==> src/rtl/hex_product_display.sv <==
// hex_product_display
// Captures a 16-bit multiplier product (optionally two's complement) and
// time-multiplexes it onto a 4-digit common-anode seven-segment display.
// Signed negatives are shown as magnitude with the dp of digit 3 lit.
// Leading zero digits can be blanked. Grid and segment outputs are registered.

module hex_product_display #(
  parameter int REFRESH_BITS = 16,
  parameter bit BLANK_LZ     = 1'b1
) (
  input  logic        Clk,
  input  logic        Reset_n,
  input  logic        load,
  input  logic [15:0] prod_in,
  input  logic        signed_en,
  output logic [3:0]  hex_grid,
  output logic [7:0]  hex_seg
);

  localparam logic [REFRESH_BITS-1:0] CNT_ONE = REFRESH_BITS'(1);

  logic [15:0]             r_value;
  logic                    r_neg;
  logic [REFRESH_BITS-1:0] r_cnt;
  logic [1:0]              r_idx;
  logic [3:0]              r_grid;
  logic [7:0]              r_seg;

  logic                    w_wrap;
  logic                    w_cap_neg;
  logic [15:0]             w_cap_value;
  logic [3:0]              w_nibble;
  logic                    w_upper_zero;
  logic [6:0]              w_font;
  logic [3:0]              w_grid_nxt;
  logic [7:0]              w_seg_nxt;

  // Standard active-low hex font, segments g..a, dp handled separately.
  function automatic logic [6:0] hex_font(input logic [3:0] nib);
    logic [6:0] seg;
    case (nib)
      4'h0: seg = 7'h40;
      4'h1: seg = 7'h79;
      4'h2: seg = 7'h24;
      4'h3: seg = 7'h30;
      4'h4: seg = 7'h19;
      4'h5: seg = 7'h12;
      4'h6: seg = 7'h02;
      4'h7: seg = 7'h78;
      4'h8: seg = 7'h00;
      4'h9: seg = 7'h10;
      4'hA: seg = 7'h08;
      4'hB: seg = 7'h03;
      4'hC: seg = 7'h46;
      4'hD: seg = 7'h21;
      4'hE: seg = 7'h06;
      default: seg = 7'h0E;
    endcase
    return seg;
  endfunction

  // The scan advances on the cycle the refresh counter is all-ones.
  assign w_wrap = &r_cnt;

  // A negative signed word is stored as its magnitude; 0x8000 stays 0x8000.
  assign w_cap_neg   = signed_en & prod_in[15];
  assign w_cap_value = w_cap_neg ? (~prod_in + 16'd1) : prod_in;

  // Capture state, refresh counter and digit index. Loads never disturb the scan.
  always_ff @(posedge Clk or negedge Reset_n) begin
    if (!Reset_n) begin
      r_value <= '0;
      r_neg   <= 1'b0;
      r_cnt   <= '0;
      r_idx   <= 2'd0;
    end else begin
      // NOTE: sequential state uses non-blocking assignments so every register
      // samples pre-edge values, independent of statement order.
      r_cnt <= r_cnt + CNT_ONE;
      if (w_wrap) begin
        r_idx <= r_idx + 2'd1;
      end
      if (load) begin
        r_value <= w_cap_value;
        r_neg   <= w_cap_neg;
      end
    end
  end

  // Select the current digit's nibble and whether everything above it is zero.
  always_comb begin
    // NOTE: defaults first so no path through the case leaves a signal
    // unassigned, which would otherwise infer a latch.
    w_nibble     = r_value[3:0];
    w_upper_zero = 1'b0;
    case (r_idx)
      2'd1: begin
        w_nibble     = r_value[7:4];
        w_upper_zero = (r_value[15:4] == 12'd0);
      end
      2'd2: begin
        w_nibble     = r_value[11:8];
        w_upper_zero = (r_value[15:8] == 8'd0);
      end
      2'd3: begin
        w_nibble     = r_value[15:12];
        w_upper_zero = (r_value[15:12] == 4'd0);
      end
      default: begin
        w_nibble     = r_value[3:0];
        w_upper_zero = 1'b0;
      end
    endcase
  end

  assign w_font     = hex_font(w_nibble);
  assign w_grid_nxt = ~(4'b0001 << r_idx);
  // dp of digit 3 marks a negative value, even when the digit itself is blanked.
  assign w_seg_nxt  = {~((r_idx == 2'd3) & r_neg),
                       (BLANK_LZ && w_upper_zero) ? 7'h7F : w_font};

  // Register the display outputs so they are glitch-free at the pins.
  always_ff @(posedge Clk or negedge Reset_n) begin
    if (!Reset_n) begin
      r_grid <= 4'b1110;
      r_seg  <= 8'hC0;
    end else begin
      r_grid <= w_grid_nxt;
      r_seg  <= w_seg_nxt;
    end
  end

  assign hex_grid = r_grid;
  assign hex_seg  = r_seg;

endmodule

==> config.mk <==
export PLATFORM = asap7
export DESIGN_NAME = hex_product_display
export DESIGN_NICKNAME = d
export VERILOG_FILES = /design/src/rtl/hex_product_display.sv
export SDC_FILE = /design/constraint.sdc
export NUM_CORES = 1
export LEC_CHECK = 0
export BUFFER_PORTS_ARGS = -buffer_cell BUFx2_ASAP7_75t_R
export CAP_MARGIN = 25
export CORE_MARGIN = 1
export CORE_UTILIZATION = 30
export CORNER = TC
export CTS_CLUSTER_DIAMETER = 10
export CTS_CLUSTER_SIZE = 12
export DETAILED_ROUTE_END_ITERATION = 10
export PLACE_DENSITY_LB_ADDON = 0.3
export SETUP_SLACK_MARGIN = 30.0
export SLEW_MARGIN = 20
export SYNTH_ARGS = -nofsm -noshare
export SYNTH_HDL_FRONTEND = slang
export SYNTH_SLANG_ARGS = --single-unit
==> constraint.sdc <==
# times in ps, capacitances in fF
create_clock -name Clk -period 400 [get_ports Clk]
set_clock_uncertainty 20 [all_clocks]
set_input_delay 80 -clock Clk [delete_from_list [all_inputs] [get_ports Clk]]
set_output_delay 80 -clock Clk [all_outputs]
set_load 5 [all_outputs]
==> flow_summary.ini, run 1 <==
[detailed_routing]
dr.first_iter.drc_count = 72
antenna_left = 0
wl_um = 609
via_per_inst = 5.851
drc = 0
first_pass_iters = 5
detail_route.wl_per_cell_um = 1.464
vias = 2434

[placement]
io_buffers = 31
globalplace.congestion = 0.5096
pre_cts_ws_ps = 41.58
dpl.hpwl_um = 471.7

[timing]
finalCritPeriodShare_pct = 88.50
fin_ws_ps = 45.99
fin_tns_setup_ps = 0
setup_viol = 0
worst_pin_slew_ps = 194.2
clock.fmax_mhz = 2825
rsz0062_at_grt = false
hold_viol = 0
hold_slack_ps = 22.32
report.final.slew_viol_count = 0
period_minus_slack_ps = 354.0
slew_headroom_pct = 39.30

[min_path]
hp-start = load
hold_end = r_value[15]
worstHoldPathCells = 2
hold_path.class = primary input to flip-flop

[clock_tree]
cts_sinks = 47
clock_path_buffers = 2
postCtsHoldBufs = 0
cts-root-buf = BUFx4
htreeDepth = 2
cts_tree = built
clk_latency_ps = 58
post_cts_resized = 0
numCtsBuffers = 5
path_clk_slew_ps = 28

[floorplan]
coreArea_um2 = 129.2
die_h_um = 13.46
die_w_um = 13.46
num_rows = 42
dieArea_um2 = 181.3
pin_count = 32
initial_core_util_pct = 30.51

[power_and_ir_drop]
pwr-share-seq_pct = 42.6
internal_power_uw = 192.5
leakage_nw = 31.30
p_per_area_nw_per_um2 = 5974
power_switching_uw = 89.96
switching_share_pct = 31.85
fin_total_pwr_uw = 282.5
p_clk_share_pct = 32.2
p_comb_share_pct = 25.1
ir_drop_mv = 1.420

[final_layout]
drive_gt1_share_pct = 38.55
area_delta_synth_final_pct = 19.93
nets = 351
final_cell_mix = 47 x DFFASRHQNx1, 47 x TIEHIx1, 31 x BUFx2, 23 x NAND2x1, 21 x XOR2x2
antenna_cells = 0

[synth]
yosysWarnings = 1
synth_cell_type_count = 28
syn_inst = 247
synth_area_um2 = 39.42
syn_avg_cell_area_um2 = 0.1596
synth_top_area_cell = DFFASRHQNx1
ys_seq_area_share_pct = 45.19
synth_top_area_share_pct = 45.19
synth.area.top_cells = DFFASRHQNx1 45%, XOR2x2 8.5%, OA21x2 5.2%, NAND2x1 5.1%, AND2x2 4.2%
synth.ff_latch_count = 47

[critical_path]
start_kind = flip-flop
end_kind = flip-flop
r2r_start = r_cnt[1]
cp.required_ps = 421
ff2ff_setup_slack_ps = 46
critPathArrivalTime_ps = 375
reg2reg_to = r_cnt[15]
r2r_cells = 5
path_max_fanout = 5
worstSetupPathType = flip-flop to flip-flop

[grt]
grt_max_degree = 42
grt_usage_pct = 4.376
grt-ovfl-total = 0
first_global_vias = 2255
grt_pass1_wl_um = 1045

[status]
status = finished clean

[run]
maxCapViolations = 0
[critical path, stage by stage (launching register included)]
cell and delay (ps):
DFFASRHQNx1 76, OR5x1 62, OR5x1 48, OR5x1 56
OR3x1 39, XOR2x2 36
[kinds of logic (layout without fill, tap and decap cells)]
kind of cell | count (synthesis) | count (layout) | synth area share [%]
AND/OR/NAND/NOR | 83 | 83 | 19.27
XOR/XNOR | 26 | 26 | 10.61
other | 1 | 47 | 0.1109
flip-flops | 47 | 47 | 45.19
AO/OA/AOI/OAI | 65 | 65 | 21.30
buffers and inverters | 24 | 63 | 3.180
adder cells (fa/ha/maj) | 1 | 1 | 0.3328
[layer usage]
| layer | GRT usage (%) | share of wire [%] | vias up | wire length [µm] |
|---|---|---|---|---|
| M5 | 1.183 | 2.3 | 0 | 14 |
| M6 | 0 | 0 | 0 | 0 |
| M1 | - | - | 986 | - |
| M4 | 1.620 | 6.7 | 12 | 41 |
| M3 | 8.018 | 47 | 78 | 284 |
| M7 | 0 | 0 | - | 0 |
| M2 | 10.67 | 44 | 1358 | 269 |
[per-stage QoR]
step                      utilization [%]  std cells  instance area [µm²]
after floorplan                         -        293                41.44
after global placement              35.66        406                46.07
after detailed placement            35.66        406                46.07
after CTS                           36.46        414                47.11
after global routing                36.59        416                47.28
final                               36.59        416                47.28
[flip-flops by register name (all words and copies together), names as in the netlist]
signal	flops
r_idx	2
r_value	16
r_cnt	16
hex_grid	4
r_neg	1
hex_seg	8
[cell type report]
| cell class | count | area, µm² |
|---|---|---|
| Timing Repair Buffer | 38 | 2.872 |
| Clock inverter | 1 | 0.1166 |
| Clock buffer | 7 | 0.9185 |
| Inverter | 17 | 0.7436 |
| Tie cell | 47 | 2.056 |
| Fill cell | 641 | 81.93 |
| Multi-Input combinational cell | 175 | 20.31 |
| Tap cell | 84 | 2.449 |
| Sequential cell | 47 | 17.82 |
[synth_stat cells]
library cell / instances
XOR2x2: 21
AND4x1: 5
MAJx2: 1
INVx1: 17
OR5x1: 5
BUFx2: 7
OR3x1: 11
TIEHIx1: 1
AND5x1: 1
OR2x2: 7
NAND2x1: 23
AND3x1: 1
AO211x2: 6
NOR2x1: 5
XNOR2x1: 1
AO21x1: 10
AOI22x1: 1
AND2x2: 19
OAI21x1: 7
OR4x1: 6
OA21x2: 20
XNOR2x2: 4
AO22x1: 2
AO221x1: 6
AOI211x1: 8
OA211x2: 4
AOI21x1: 1
DFFASRHQNx1: 47
[what timing repair did]
action | in CTS | in global routing
setup endpoints to repair | 0 | 2
endpoints found under the hold margin | 0 | 0
setup buffers | 0 | 2
[worst max path at each step]
stage	start	end	slack, ps	depth (start not counted)
floorplan	r_cnt[0]	r_idx[1]	35	5
global placement	r_cnt[0]	r_idx[1]	46	5
detailed placement	r_cnt[0]	r_idx[1]	42	5
CTS	r_cnt[0]	r_cnt[15]	38	5
global route	r_cnt[1]	r_cnt[15]	36	5
finish	r_cnt[1]	r_cnt[15]	46	5
[power by group through the flow]
stage               Clock, mW  Sequential (mW)  Combinational, mW
detailed placement          0            0.124             0.0715
finish                 0.0911            0.120             0.0710
CTS                    0.0938            0.121             0.0716
global placement            0            0.124             0.0711
floorplan                   0            0.123             0.0564
global route           0.0973            0.121             0.0751
No activity file was read; power rests on OpenSTA's default activity.
==> inputs of run 2 (changes only) <==
--- a/config.mk
+++ b/config.mk
@@ -5,6 +5,7 @@
 export SDC_FILE = /design/constraint.sdc
 export NUM_CORES = 1
 export LEC_CHECK = 0
+export ABC_AREA = 1
 export BUFFER_PORTS_ARGS = -buffer_cell BUFx2_ASAP7_75t_R
 export CAP_MARGIN = 25
 export CORE_MARGIN = 1
@@ -13,7 +14,6 @@
 export CTS_CLUSTER_DIAMETER = 10
 export CTS_CLUSTER_SIZE = 12
 export DETAILED_ROUTE_END_ITERATION = 10
-export PLACE_DENSITY_LB_ADDON = 0.3
 export SETUP_SLACK_MARGIN = 30.0
 export SLEW_MARGIN = 20
 export SYNTH_ARGS = -nofsm -noshare
==> flow_summary.ini, run 2 <==
[status]
status = finished clean

[placement]
globalplace.congestion = 0.5558
dpl.hpwl_um = 513
pre_cts_ws_ps = 68.93
place_inst = 448
io_buffers = 31
placed_area_um2 = 47.66

[synth]
synth_cell_type_count = 32
syn_avg_cell_area_um2 = 0.1433
synth_top_area_share_pct = 43.18
synthArstFlopShare_pct = 100.0
ys_seq_area_share_pct = 43.18
syn_inst = 288
synth_top_area_cell = DFFASRHQNx1
synth.area.top_cells = DFFASRHQNx1 43%, NOR2x1 7.8%, XOR2x2 7.8%, AO21x1 5.3%, AOI21x1 4.8%
ys.flop_type = DFFASRHQNx1
synthTopCellsByCount = 47 x DFFASRHQNx1, 44 x INVx1, 37 x NOR2x1
yosysMostFrequentCell = DFFASRHQNx1
yosysWarnings = 1
synth_area_um2 = 41.26
synth.ff_latch_count = 47

[min_path]
hp-start = prod_in[0]
hold_path.class = primary input to flip-flop

[timing]
period_minus_slack_ps = 334.4
worst_pin_slew_ps = 168.3
report.final.slew_viol_count = 0
fin_tns_setup_ps = 0
hold_viol = 0
slew_headroom_pct = 47.39
hold_slack_ps = 24.63
fin_ws_ps = 65.60
clock.fmax_mhz = 2990
finalCritPeriodShare_pct = 83.60
rsz0062_at_grt = false
setup_viol = 0

[grt]
grt_max_degree = 38
first_global_vias = 2346
grt_pass1_wl_um = 1063
grt_usage_pct = 4.217
grt-ovfl-total = 0

[final_layout]
area_delta_synth_final_pct = 17.28
design_area_um2 = 48.39
fin_util_pct = 35.73
nets = 389
final_cell_mix = 47 x DFFASRHQNx1, 47 x TIEHIx1, 44 x INVx1, 37 x NOR2x1, 32 x BUFx2
drive_gt1_share_pct = 26.49
antenna_cells = 0
fin_cells = 456

[critical_path]
start_kind = flip-flop
path_max_fanout = 9
end_kind = flip-flop
worstSetupPathType = flip-flop to flip-flop
critPathArrivalTime_ps = 354
r2r_start = r_idx[0]
cp-startpoint = r_idx[0]
cp.required_ps = 419

[floorplan]
initial_core_util_pct = 30.47
die_h_um = 13.73
coreArea_um2 = 135.4
dieArea_um2 = 188.4
die_w_um = 13.73
pin_count = 32
num_rows = 43

[run]
maxCapViolations = 0

[power_and_ir_drop]
fin_total_pwr_uw = 272.4
p_per_area_nw_per_um2 = 5630
leakage_nw = 30.91
ir_drop_mv = 1.368

[clock_tree]
htreeDepth = 2
clock_path_buffers = 2
post_cts_resized = 0
numCtsBuffers = 5
cts-root-buf = BUFx4
path_clk_slew_ps = 27
clk_latency_ps = 57
postCtsSetupRepairBufs = 0
postCtsHoldBufs = 0
cts_tree = built
cts_sinks = 47

[detailed_routing]
detail_route.wl_per_cell_um = 1.371
wl_um = 625
vias = 2419
dr.first_iter.drc_count = 66
antenna_left = 0
first_pass_iters = 4
drc = 0
via_per_inst = 5.305
## run 2: final timing paths
kind / endpoint / slack, ps / cells after the start
max: hex_seg[3] / 66 / 7
min: r_value[0] / 25 / 2
max reg2reg: hex_seg[3] / 66 / 7
min reg2reg: r_cnt[0] / 38 / 0
max in group asynchronous: r_value[0] / 240 / 2
min in group asynchronous: hex_seg[5] / 30 / 1
## run 2: cells by family after synthesis
kind of cell,after synthesis,share of synthesized area [%]
other cells,1,0.1060
compound gates,68,18.09
buf+inv,54,7.067
flops,47,43.18
simple gates,95,22.61
xor+xnor,23,8.940
## run 2: per-layer routing
layer,routed length [µm],track usage (%)
M5,9,1.086
M3,281,7.523
M4,37,1.478
M7,0,0
M2,297,10.65
M6,0,0
## run 2: layout make-up
class,count,area (µm²)
inverter,49,2.362
tap,86,2.508
clock buffer,6,0.5832
timing repair buffer,33,2.435
multi-input combinational,186,20.48
sequential,47,17.82
tie,47,2.056
fill,660,87.03
clock inverter,2,0.1458
## run 2: critical path, stage by stage, from the launching register on
cell	delay, ps
DFFASRHQNx1	105
NOR2x2	43
NAND2x1	25
AO31x2	41
AOI21x1	24
AOI21x1	27
NAND2x2	15
NAND2x2	13
## run 2: report_power, final
group / internal, mW / total, mW / switching (mW)
logic: 0.0312 / 0.0810 / 0.0498
registers: 0.114 / 0.120 / 0.00665
clock network: 0.0273 / 0.0711 / 0.0438
==> inputs of run 3 (changes only) <==
==> constraint.sdc (replaced) <==
# times in ps, capacitances in fF
create_clock -name Clk -period 290 [get_ports Clk]
set_clock_uncertainty 20 [all_clocks]
set_input_delay 58 -clock Clk [delete_from_list [all_inputs] [get_ports Clk]]
set_output_delay 58 -clock Clk [all_outputs]
set_load 5 [all_outputs]
==> flow_summary.ini, run 3 (synthesized netlist as in run 2, its figures left out) <==
[clock_tree]
path_clk_slew_ps = 27
numCtsBuffers = 5
cts_sinks = 47
clk_latency_ps = 59
clock_path_buffers = 2
cts_tree = built
htreeDepth = 2
cts-root-buf = BUFx4

[placement]
placed_area_um2 = 49.25
globalplace.congestion = 0.5458
pre_cts_ws_ps = 0.2505
place_inst = 462
io_buffers = 31
dpl.hpwl_um = 524.9

[final_layout]
fillCellCount = 654
antenna_cells = 0
final_cell_mix = 47 x DFFASRHQNx1, 47 x TIEHIx1, 44 x INVx1, 37 x NOR2x1, 34 x BUFx2
regArea_um2 = 17.82
multi_input_area_um2 = 20.79
fin_cells = 493
drive_gt1_share_pct = 33.91
fin_util_pct = 38.81
design_area_um2 = 52.56
nets = 426
area_delta_synth_final_pct = 27.39

[critical_path]
slowest_stage = DFFASRHQNx1
path_max_fanout = 5
end_kind = flip-flop
crit_path_max_incr_delay_ps = 68
cp.required_ps = 312
path_cells = BUFx6f, AND2x2, AOI22x1, NAND2x2, INVx4, NAND2x2, AOI21x1, NAND2x2, NAND2x2
crit_buf_inv = 2
worstSetupPathType = flip-flop to flip-flop
crit_family = simple AND/OR/NAND/NOR gates
cp_common_cell = NAND2x2
critPathArrivalTime_ps = 308
start_kind = flip-flop

[timing]
clock.fmax_mhz = 3503
fin_tns_setup_ps = 0
report.final.slew_viol_count = 0
rsz0062_at_grt = true
setup_viol = 0
hold_slack_ps = 2.552
finalCritPeriodShare_pct = 98.44
hold_viol = 0
period_minus_slack_ps = 285.5
slew_headroom_pct = 55.80
fin_ws_ps = 4.528
worst_pin_slew_ps = 141.4

[detailed_routing]
dr.first_iter.drc_count = 58
via_per_inst = 5.300
vias = 2613
wl_um = 657
drc = 0
antenna_left = 0
first_pass_iters = 3
detail_route.wl_per_cell_um = 1.333

[grt]
first_global_vias = 2548
grt_usage_pct = 4.518
grt_pass1_wl_um = 1148
m3_usage_pct = 8.582
use_m2_pct = 10.82
grt-ovfl-total = 0
grt_max_degree = 30
grtUsagem4_pct = 1.519
top_usage_layer = M2

[power_and_ir_drop]
ir_drop_mv = 2.275
switching_share_pct = 35.99
power_switching_uw = 145.0
p_per_area_nw_per_um2 = 7665
p_clk_share_pct = 28.2
p_comb_share_pct = 30.5
leakage_nw = 38.89
pwr-share-seq_pct = 41.3
fin_total_pwr_uw = 402.9
internal_power_uw = 257.8

[min_path]
hold_path.class = primary input to flip-flop

[floorplan]
initial_core_util_pct = 30.47
dieArea_um2 = 188.4
die_w_um = 13.73
die_h_um = 13.73
pin_count = 32
coreArea_um2 = 135.4
num_rows = 43

[run]
maxCapViolations = 0

[status]
status = finished clean
==> run 3: cell count changes in the layout (fill, tap and decap cells not counted), sizes merged <==
cell	previous run	this run
BUF	39	76
==> run 3: timing repair <==
item | CTS | global route
setup buffers | 17 | 3
pin swaps | 17 | 8
hold buffers | 2 | 0
cloned | 1 | 0
resized for setup | 7 | 3
hold endpoints to repair | 5 | 0
setup endpoints to repair | 13 | 13
==> run 3: worst min-delay path: stages <==
cell and delay [ps]:
BUFx2 18, AOI21x1 12, AOI21x1 9
==> run 3: final timing paths <==
path	from	to	slack [ps]	cells past startpoint
worst max-delay path	r_idx[0]	hex_seg[3]	5	9
worst min-delay path	prod_in[13]	r_value[13]	3	3
worst max register to register	r_idx[0]	hex_seg[3]	5	9
worst min register to register	r_value[15]	r_value[15]	44	1
max in group asynchronous	Reset_n	r_cnt[1]	154	3
min in group asynchronous	Reset_n	hex_seg[2]	11	2
==> run 3: final cells by class <==
type / count / area share [%]
tap: 86 / 4.771
sequential: 47 / 33.90
timing repair buffer: 70 / 11.60
clock buffer: 6 / 1.359
multi-input combinational: 186 / 39.56
tie: 47 / 3.911
clock inverter: 2 / 0.3329
inverter: 49 / 4.577
==> run 3: layer usage <==
metal	wire, µm	vias up
M5	11	0
M6	0	0
M7	0	-
M1	-	1092
M2	292	1432
M3	307	82
M4	45	7
==> run 3: power by group through the flow <==
stage / Clock [mW] / Combinational, mW / Sequential, mW
5_1_grt: 0.122 / 0.130 / 0.167
6_report: 0.114 / 0.123 / 0.166
3_5_place_dp: 0 / 0.117 / 0.171
2_1_floorplan: 0 / 0.0889 / 0.169
4_1_cts: 0.116 / 0.122 / 0.166
3_3_place_gp: 0 / 0.117 / 0.171
